## src/rtl/c2c_link_ctrl.sv

```systemverilog
`default_nettype none
// ============================================================================
// Module   : c2c_link_ctrl
// Purpose  : Chip-to-chip ring link endpoint. Trains the link against a fixed
//            pattern, runs a lock/ready handshake with the neighbour, then
//            carries DATA_W-bit words both ways under credit-based flow
//            control into a local first-word-fall-through RX FIFO.
// Ports    : clk, rst                  - clock, synchronous active-high reset
//            link_*_out                - registered link towards the neighbour
//            link_*_in                 - neighbour's link outputs
//            tx_data/tx_valid/tx_ready - transmit stream from the fabric
//            rx_data/rx_valid/rx_ready - receive stream to the fabric
//            link_up                   - link is in the UP state
//            err_timeout/err_overflow  - one-cycle error pulses
// Revision : 1.0  initial release
// ============================================================================
module c2c_link_ctrl #(
  parameter int unsigned           DATA_W     = 32,
  parameter int unsigned           CREDITS    = 8,
  parameter logic [DATA_W-1:0]     TRAIN_WORD = 32'hBC5AA5BC,
  parameter int unsigned           TRAIN_LEN  = 16,
  parameter int unsigned           TIMEOUT    = 1024
) (
  input  logic              clk,
  input  logic              rst,
  output logic [DATA_W-1:0] link_data_out,
  output logic              link_valid_out,
  output logic              link_credit_out,
  output logic              link_lock_out,
  output logic              link_ready_out,
  input  logic [DATA_W-1:0] link_data_in,
  input  logic              link_valid_in,
  input  logic              link_credit_in,
  input  logic              link_lock_in,
  input  logic              link_ready_in,
  input  logic [DATA_W-1:0] tx_data,
  input  logic              tx_valid,
  output logic              tx_ready,
  output logic [DATA_W-1:0] rx_data,
  output logic              rx_valid,
  input  logic              rx_ready,
  output logic              link_up,
  output logic              err_timeout,
  output logic              err_overflow
);

  localparam int CW   = $clog2(CREDITS + 1);
  localparam int AW   = $clog2(CREDITS);
  localparam int PW   = AW + 1;
  localparam int MW   = $clog2(TRAIN_LEN + 1);
  localparam int BW   = $clog2(TIMEOUT + 1);

  typedef enum logic [1:0] {
    ST_TRAIN      = 2'd0,
    ST_LOCKED     = 2'd1,
    ST_READY_WAIT = 2'd2,
    ST_UP         = 2'd3
  } state_t;

  state_t            state, state_nxt;
  logic [MW-1:0]     match_cnt, match_nxt;
  logic [BW-1:0]     bring_cnt, bring_nxt;
  logic [CW-1:0]     credits, credits_nxt;
  logic [PW-1:0]     wr_ptr, rd_ptr, wr_nxt, rd_nxt;
  logic [DATA_W-1:0] mem [CREDITS];

  logic train_match, timeout_hit, loss, up_stay;
  logic tx_fire, pop, push, drop, full;

  assign train_match = (link_data_in == TRAIN_WORD);
  assign timeout_hit = (state != ST_UP) && (bring_cnt == BW'(TIMEOUT - 1));
  assign loss        = (((state == ST_READY_WAIT) || (state == ST_UP)) && !link_lock_in) ||
                       ((state == ST_UP) && !link_ready_in);
  // Staying in UP this cycle: the only condition under which payload,
  // credits and FIFO traffic are honoured. Everything else flushes.
  assign up_stay     = (state == ST_UP) && !loss;

  assign tx_ready    = (state == ST_UP) && (credits != '0);
  assign tx_fire     = tx_valid && tx_ready;

  // Pointers carry an extra wrap bit: equal low bits with differing wrap
  // bits means full.
  assign full        = (wr_ptr[AW] != rd_ptr[AW]) && (wr_ptr[AW-1:0] == rd_ptr[AW-1:0]);
  assign pop         = rx_valid && rx_ready;
  assign push        = up_stay && link_valid_in && (!full || pop);
  assign drop        = up_stay && link_valid_in && full && !pop;
  assign rx_data     = mem[rd_ptr[AW-1:0]];

  // Next-state logic; link loss and timeout override every transition.
  always_comb begin
    state_nxt = state;
    case (state)
      ST_TRAIN:      if (train_match && (match_cnt == MW'(TRAIN_LEN - 1))) state_nxt = ST_LOCKED;
      ST_LOCKED:     if (link_lock_in)  state_nxt = ST_READY_WAIT;
      ST_READY_WAIT: if (link_ready_in) state_nxt = ST_UP;
      default:       state_nxt = state;
    endcase
    if (loss || timeout_hit) state_nxt = ST_TRAIN;
  end

  always_comb begin
    match_nxt = '0;
    if ((state == ST_TRAIN) && (state_nxt == ST_TRAIN) && !timeout_hit && train_match)
      match_nxt = match_cnt + MW'(1);

    bring_nxt = ((state == ST_UP) || timeout_hit) ? '0 : bring_cnt + BW'(1);

    credits_nxt = '0;
    if ((state == ST_READY_WAIT) && (state_nxt == ST_UP)) begin
      credits_nxt = CW'(CREDITS);
    end else if (up_stay) begin
      credits_nxt = credits;
      if (tx_fire && !link_credit_in)
        credits_nxt = credits - CW'(1);
      else if (!tx_fire && link_credit_in && (credits != CW'(CREDITS)))
        credits_nxt = credits + CW'(1);
    end

    wr_nxt = '0;
    rd_nxt = '0;
    if (up_stay) begin
      wr_nxt = wr_ptr + PW'(push);
      rd_nxt = rd_ptr + PW'(pop);
    end
  end

  always_ff @(posedge clk) begin
    if (rst) begin
      state           <= ST_TRAIN;
      match_cnt       <= '0;
      bring_cnt       <= '0;
      credits         <= '0;
      wr_ptr          <= '0;
      rd_ptr          <= '0;
      for (int i = 0; i < int'(CREDITS); i++) mem[i] <= '0;
      rx_valid        <= 1'b0;
      link_data_out   <= '0;
      link_valid_out  <= 1'b0;
      link_credit_out <= 1'b0;
      link_lock_out   <= 1'b0;
      link_ready_out  <= 1'b0;
      link_up         <= 1'b0;
      err_timeout     <= 1'b0;
      err_overflow    <= 1'b0;
    end else begin
      state           <= state_nxt;
      match_cnt       <= match_nxt;
      bring_cnt       <= bring_nxt;
      credits         <= credits_nxt;
      wr_ptr          <= wr_nxt;
      rd_ptr          <= rd_nxt;
      if (push) mem[wr_ptr[AW-1:0]] <= link_data_in;
      rx_valid        <= (wr_nxt != rd_nxt);
      // Outside UP the training pattern is always on the wire; in UP the
      // last payload word is held between transfers.
      if (state_nxt != ST_UP)
        link_data_out <= TRAIN_WORD;
      else if (tx_fire)
        link_data_out <= tx_data;
      link_valid_out  <= tx_fire && up_stay;
      link_credit_out <= pop && up_stay;
      link_lock_out   <= (state_nxt != ST_TRAIN);
      link_ready_out  <= (state_nxt == ST_READY_WAIT) || (state_nxt == ST_UP);
      link_up         <= (state_nxt == ST_UP);
      err_timeout     <= timeout_hit;
      err_overflow    <= drop;
    end
  end

endmodule
`default_nettype wire

```

## config.mk

```make
export PLATFORM = asap7
export DESIGN_NAME = c2c_link_ctrl
export DESIGN_NICKNAME = d
export VERILOG_FILES = /design/src/rtl/c2c_link_ctrl.sv
export SDC_FILE = /design/constraint.sdc
export NUM_CORES = 1
export LEC_CHECK = 0
export BUFFER_PORTS_ARGS = -buffer_cell BUFx2_ASAP7_75t_R
export CAP_MARGIN = 20
export CORE_MARGIN = 1.5
export CORE_UTILIZATION = 65
export CORNER = WC
export CTS_BUF_LIST = BUFx4_ASAP7_75t_R BUFx8_ASAP7_75t_R BUFx16f_ASAP7_75t_R
export CTS_CLUSTER_DIAMETER = 15
export DETAILED_ROUTE_END_ITERATION = 7
export PLACE_DENSITY = 0.87
export SYNTH_ARGS = -nofsm -noshare
export SYNTH_HDL_FRONTEND = slang
export SYNTH_SLANG_ARGS = --single-unit
export TNS_END_PERCENT = 5
```

## constraint.sdc

```tcl
# times in ps, capacitances in fF
create_clock -name clk -period 1470 [get_ports clk]
set_input_delay 147 -clock clk [delete_from_list [all_inputs] [get_ports clk]]
set_output_delay 147 -clock clk [all_outputs]
set_load 10 [all_outputs]
```

==> results of run 1 <==
==> critical path, cell delays in order, from the launching register on <==
cell and delay, ps:
DFFHQNx3 178, INVx3 139, BUFx2 122, OA211x2 98
OR3x1 46, OA21x2 30, BUFx2 57
==> cell type report <==
type | instances | area share [%]
Multi-Input combinational cell | 1106 | 47.18
Inverter | 169 | 3.051
Tap cell | 138 | 1.648
Clock inverter | 3 | 0.07761
Timing Repair Buffer | 163 | 5.110
Sequential cell | 325 | 38.83
Clock buffer | 66 | 4.101
==> report_power, final <==
part | leakage [uW] | total [uW] | switching, uW | internal, uW
clock network | 0.186 | 171 | 70.0 | 101
logic | 2.90 | 18.4 | 11.3 | 4.25
registers | 0.827 | 208 | 0.507 | 207
total | 3.92 | 397 | 81.7 | 312
==> routing by layer <==
metal  GRT usage (%)  routed length [um]
M7                 0                   0
M6                 0                   0
M5             2.881                 175
M4             2.200                 412
M3             21.80                2145
M2             25.51                1644
==> cell usage in the layout, fill, tap and decap left out, types with 2 or more instances in the layout <==
| master | count |
|---|---|
| NAND2x1 | 122 |
| OA211x2 | 117 |
| DFFHQNx3 | 2 |
| OR4x2 | 2 |
| NOR2x1 | 64 |
| XOR2x2 | 8 |
| AND2x2 | 14 |
| AOI211x1 | 2 |
| INVx3 | 2 |
| INVx1 | 166 |
| OR3x1 | 40 |
| AO21x1 | 88 |
| BUFx8 | 46 |
| AND3x1 | 23 |
| INVx2 | 4 |
| XNOR2x2 | 13 |
| BUFx2 | 150 |
| OA21x2 | 260 |
| OAI21x1 | 261 |
| OR4x1 | 7 |
| BUFx5 | 11 |
| OR2x2 | 36 |
| FAx1 | 2 |
| AND4x1 | 13 |
| BUFx4 | 21 |
| DFFHQNx1 | 322 |
| AOI21x1 | 20 |
| AND5x1 | 2 |
| OR5x1 | 3 |
==> through the flow <==
stage               instances  power [uW]
global placement         1901       233.2
finish                   1970       397.2
floorplan                1798       230.0
detailed placement       1901       233.3
CTS                      1970       398.0
global route             1970       406.2
==> flip-flops by register name, summed over array words and instances, names as in the netlist, 4 cells and up <==
register	flops
rd_ptr	4
wr_ptr	4
bring_cnt	11
mem	256
match_cnt	5
link_data_out	32
credits	4
==> cells in the mapped netlist, types with 3 or more instances <==
cell and count:
AND2x2 14, XNOR2x2 13, OR2x2 36, OA21x2 260, INVx1 169, XOR2x2 8
OR5x1 3, AOI21x1 20, AND4x1 13, OAI21x1 261, OR4x1 7, AO21x1 88
DFFHQNx1 325, NOR2x1 64, OR3x1 40, AND3x1 23, OA211x2 117, BUFx6f 11
BUFx2 186, NAND2x1 122
==> cells by family (layout without fill, tap and decap cells) <==
family                     Yosys count  count (layout)  synth area share (%)
AOI/OAI and AO/OA                  753             753                 35.19
buffers and inverters              367             401                 9.733
adders and majority gates            2               2                0.1755
xor gates and xnor gates            21              21                 1.448
DFF                                325             325                 40.74
and+or+nand+nor                    330             330                 12.72
==> worst max-delay path by stage <==
stage / endpoint / slack (ps) / depth (start not counted)
floorplan: link_data_out[13] / 867 / 8
global placement: rx_data[18] / 653 / 6
detailed placement: rx_data[18] / 652 / 6
CTS: rx_data[18] / 500 / 6
global route: rx_data[18] / 463 / 6
finish: rx_data[18] / 493 / 6
==> metrics.yaml, run 1 <==
cts_buffers: 41
path_clk_slew_ps: 22
clock_sinks: 325
drive_gt1_share_pct: 37.83
min_to: "err_overflow"
regArea_um2: 94.84
cts_setup_buffers: 0
crit_start: "rd_ptr[1]"
setup_viol: 0
hold_path_class: "primary input to register"
die_h_um: 21.92
nFillCells: 1798
fin_ws_ps: 493.4
yosys.area.top_type: "DFFHQNx1"
finalInstanceArea_um2: 244.2
grt_pass1_vias: 13856
postSynthAreaPerCell_um2: 0.1294
yosys.area.top_type_share_pct: 40.74
final.setup.tns_ps: 0
clockBufferDepth: 3
synthCells: 1798
grt_pass1_wl_um: 6967
multi_input_area_um2: 115.2
worstMarginPinSlew_ps: 293.6
outcome: "complete, no violations"
critPathKind: "register to primary output"
initial_core_util_pct: 66.07
num_antenna_cells: 0
finalCritPeriodShare_pct: 66.43
port_buffers: 144
cts-resized-gates: 0
vias_per_cell: 7.977
min_period_ps: 976.6
slew_headroom_pct: 8.235
drt_iter0_drc: 285
cp.arrival_ps: 830
cts_root_buffer: "BUFx4"
final_hold_viol_count: 0
final_util_pct: 69.36
cts_hold_buffers: 0
chipWidth_um: 21.92
area_growth_pct: 4.983
dr.pass1.iters: 4
cap_violations: 0
coreArea_um2: 352.1
fmax_mhz: 1024
fin_nets: 1880
seq_area_frac_synth_pct: 40.74
ant_nets: 0
async_flop_share_pct: 0
timing.rr.start: "rd_ptr[0]"
rr_worst_depth: 7
syn_nets: 1872
hold_path_depth: 2
end_kind: "primary output"
grt-ovfl-total: 0
required_ps: 1323
wirelength_um: 4377
p_leak_uw: 3.917
slew_violations: 0
r2r-end: "mem[1][16]"
gp_congestion: 0.5484
cts_tree: "done"
rsz0062_at_grt: "false"
synth_seq_cells: 325
placementRows: 69
wl_per_cell_um: 2.222
drcViolationCount: 0
via_count: 15714
syn_area_um2: 232.6
place_area_um2: 234.0
synth-main-ff-cell: "DFFHQNx1"
skew_ps: 9.758
clkLatencyLatePin_ps: 138
h-tree-depth: 2
peakVddDrop_v: 0.0006237
hp-start: "link_valid_in"
powerDensity_mw_per_mm2: 1626
pin_count: 145
synth.distinct_cells: 34
grt_max_degree: 88
r2r_setup_slack_ps: 685
post-place-ws_ps: 652.3
dp_hpwl_um: 2816
track_usage_pct: 10.77
yosys_warnings: 1
synth_top_cells_by_area: "DFFHQNx1, OAI21x1, OA21x2"
hold_slack_ps: 38.10
start_kind: "register"
critPathMaxFanout: 45
die-area_um2: 480.4
Power figures use the tool's default switching activity.
==> run 2, diff against run 1 <==
- CORE_UTILIZATION: 65 -> 60
- PLACE_DENSITY: 0.87 -> 0.82
- clock period: 1470 -> 916 ps (I/O delays scaled with it)
==> metrics.yaml, run 2 (synthesis gave the netlist of run 1 again) <==
grt_pass1_wl_um: 7299
peakVddDrop_v: 0.001022
final_cell_mix: "DFFHQNx1, OAI21x1, OA21x2, BUFx2, INVx1"
placementRows: 72
start_kind: "register"
finalCritPeriodShare_pct: 88.19
fin_ws_ps: 108.2
final.setup.tns_ps: 0
wirelength_um: 4670
required_ps: 824
skew_ps: 14.35
gp_congestion: 0.5607
clkLatencyLatePin_ps: 147
cts-resized-gates: 0
cts_hold_buffers: 55
cp.arrival_ps: 716
grt-ovfl-total: 0
area_growth_pct: 7.189
slew_violations: 0
final_hold_viol_count: 0
grt_max_degree: 96
wl_per_cell_um: 2.287
cts_tree: "done"
drive_gt1_share_pct: 39.99
cts_buffers: 40
drt_iter0_drc: 378
fin_nets: 1947
dp_hpwl_um: 2986
finalPower_uw: 636.7
ant_nets: 0
fmax_mhz: 1238
rr_worst_depth: 7
cts_root_buffer: "BUFx4"
top_regs: "mem x256, link_data_out x32, bring_cnt x11"
final_cell_count_no_fill: 2042
vias_per_cell: 7.835
hold_path_class: "primary input to register"
path_cells: "BUFx6f, OA211x2, OR3x1, OA21x2, BUFx2"
p_leak_uw: 3.995
finalInstanceArea_um2: 249.4
path_clk_slew_ps: 22
coreArea_um2: 382.1
end_kind: "primary output"
clock_sinks: 325
h-tree-depth: 2
largest_reg_flops: 256
layout_commonest_cell: "DFFHQNx1"
critPathKind: "register to primary output"
post-place-ws_ps: 243.3
initial_core_util_pct: 60.88
worstMarginPinSlew_ps: 317.8
cp.depth: 5
place_area_um2: 234.8
slew_headroom_pct: 0.6980
critPathMaxFanout: 95
num_antenna_cells: 0
die_h_um: 22.69
powerDensity_mw_per_mm2: 2553
top_register: "mem"
dr.pass1.iters: 4
outcome: "complete, no violations"
die-area_um2: 514.8
dp_cells: 1911
chipWidth_um: 22.69
clockBufferDepth: 3
rsz0062_at_grt: "false"
cts_setup_buffers: 0
min_period_ps: 807.8
cpPeakStageDelay_ps: 164
hold_path_depth: 2
setup_viol: 0
pin_count: 145
via_count: 16000
drcViolationCount: 0
path_delay_family: "flip-flops"
port_buffers: 144
critical_path_buf_inv_count: 2
cap_violations: 0
critical_path.slowest_cell: "DFFHQNx3"
grt_pass1_vias: 14545
track_usage_pct: 10.73
-- run 2: worst paths after layout --
kind	from	end	slack (ps)
worst max-delay path	rd_ptr[0]	rx_data[9]	108
worst min-delay path	rst	link_lock_out	8
worst max register to register	rd_ptr[0]	rx_valid	210
worst min register to register	mem[6][4]	mem[6][4]	98
-- run 2: power by group --
group | switching (uW) | internal (uW)
Combinational | 19.6 | 9.63
Sequential | 0.833 | 332
Clock | 112 | 158
-- run 2: area by class of cell --
| type | instances | area, um2 |
|---|---|---|
| repair buffers | 231 | 17.71 |
| fillers | 1906 | 132.8 |
| clock buffers | 66 | 9.871 |
| flip-flops and latches | 325 | 94.84 |
| inverters | 169 | 7.450 |
| multi-input cells | 1106 | 115.2 |
| well taps | 144 | 4.199 |
| clock inverters | 1 | 0.05832 |
-- run 2: per-layer routing --
metal	wire, um	GRT usage (%)
M2	1749	24.43
M3	2317	22.62
M4	441	2.651
M5	161	2.385
M6	0	0
M7	0	0
-- run 2: stage by stage --
stage | utilization, % | hold slack (ps)
2_1_floorplan | - | 94.11
5_1_grt | 65.26 | 0.9208
3_5_place_dp | 61.44 | 97.76
6_report | 65.26 | 8.364
3_3_place_gp | 61.44 | 96.32
4_1_cts | 65.09 | 0.08520
-- run 2: worst register-to-register path: cells and delay by family (launching register included) --
kind | cells | stage delay [ps]
buffers and inverters | 1 | 91
DFF | 1 | 164
xor gates and xnor gates | 1 | 67
AOI/OAI and AO/OA | 2 | 92
and+or+nand+nor | 3 | 275
==> run 3, diff against run 2 <==
- CORE_UTILIZATION: 60 -> 65
- PLACE_DENSITY: 0.82 -> 0.87
- clock period: 916 -> 940 ps (I/O delays scaled with it)
==> metrics.yaml, run 3 (synthesis gave the netlist of run 1 again) <==
num_antenna_cells: 0
nFillCells: 1688
path_clk_slew_ps: 23
cts_setup_buffers: 0
layout_commonest_cell: "DFFHQNx1"
grt_pass1_vias: 14125
drt-m2-wl_um: 1688
top_regs: "mem x256, link_data_out x32, bring_cnt x11"
placementRows: 69
critPathMaxFanout: 44
cts_hold_buffers: 13
clkLatencyLatePin_ps: 142
initial_core_util_pct: 66.07
critPathKind: "register to primary output"
dr.pass1.iters: 4
vias_per_cell: 7.811
grt-ovfl-total: 0
post-place-ws_ps: 259.1
p_leak_uw: 3.965
final_cell_mix: "DFFHQNx1, OAI21x1, OA21x2, BUFx2, INVx1"
fmax_mhz: 1241
cp.arrival_ps: 712
hold_path_class: "primary input to register"
place_area_um2: 234.5
cts_buffers: 41
outcome: "complete, no violations"
setup_viol: 0
clock_sinks: 325
largest_reg_flops: 256
ant_nets: 0
gp_congestion: 0.5633
cts_root_buffer: "BUFx4"
drive_gt1_share_pct: 38.70
die-area_um2: 480.4
peakVddDrop_v: 0.0008966
fin_ws_ps: 134.2
drcViolationCount: 0
slew_headroom_pct: 7.858
clockBufferDepth: 3
worstMarginPinSlew_ps: 294.9
grt_pass1_wl_um: 7071
rsz0062_at_grt: "false"
powerDensity_mw_per_mm2: 2544
wirelength_um: 4452
cap_violations: 0
required_ps: 846
wl_m4_um: 427
track_usage_pct: 10.89
finalCritPeriodShare_pct: 85.73
die_h_um: 21.92
wl_m3_um: 2180
finalInstanceArea_um2: 246.7
top_register: "mem"
start_kind: "register"
wl_per_cell_um: 2.230
cts_tree: "done"
via_count: 15591
fin_nets: 1906
min_period_ps: 805.8
port_buffers: 144
coreArea_um2: 352.1
final.setup.tns_ps: 0
dp_hpwl_um: 2832
chipWidth_um: 21.92
end_kind: "primary output"
cts-resized-gates: 0
final_hold_viol_count: 0
pin_count: 145
h-tree-depth: 2
area_growth_pct: 6.054
slew_violations: 0
skew_ps: 12.10
drt_iter0_drc: 313
grt_max_degree: 93
[run 3: stage by stage]
stage | cells | utilization, % | hold WS [ps] | total power [uW]
after floorplan | 1798 | - | 94.11 | 357.5
after global placement | 1904 | 66.60 | 95.82 | 362.9
after detailed placement | 1904 | 66.60 | 97.77 | 363.0
after CTS | 1986 | 69.86 | 0.1490 | 627.6
after global routing | 1996 | 70.07 | 0.01889 | 640.6
final | 1996 | 70.07 | 6.203 | 627.7
[run 3: layout make-up]
class / count / area, um2 / area share [%]
Multi-Input combinational cell: 1106 / 115.2 / 46.70
Sequential cell: 325 / 94.84 / 38.44
Timing Repair Buffer: 189 / 14.65 / 5.939
Clock buffer: 65 / 10.28 / 4.166
Inverter: 169 / 7.450 / 3.020
Tap cell: 138 / 4.024 / 1.631
Clock inverter: 4 / 0.2479 / 0.1005
[run 3: final timing paths]
check	startpoint	end	slack [ps]	depth (start not counted)
worst max register to register	credits[3]	credits[3]	245	10
worst min-delay path	link_data_in[19]	mem[7][19]	6	2
worst min register to register	mem[6][18]	mem[6][18]	98	2
worst max-delay path	rd_ptr[1]	rx_data[18]	134	6
[run 3: metal layers]
layer / vias to the layer above / GRT usage [%] / part of all wire [%]
M3: 842 / 22.30 / 49
M5: 2 / 2.548 / 3.5
M1: 6121 / - / -
M6: 0 / 0 / 0
M7: - / 0 / 0
M4: 150 / 2.352 / 9.6
M2: 8476 / 25.71 / 38
[run 3: critical path, cell delays in order, from the launching register on]
cell      delay [ps]
DFFHQNx3         153
INVx3            129
BUFx5            107
OA211x2           49
OR3x1             27
OA21x2            33
BUFx2             59
[run 3: report_power, final]
part,switching (uW),internal (uW),leakage (uW),total (uW)
registers,0.814,323,0.827,325
clock network,111,163,0.193,274
logic,18.2,7.62,2.94,28.8
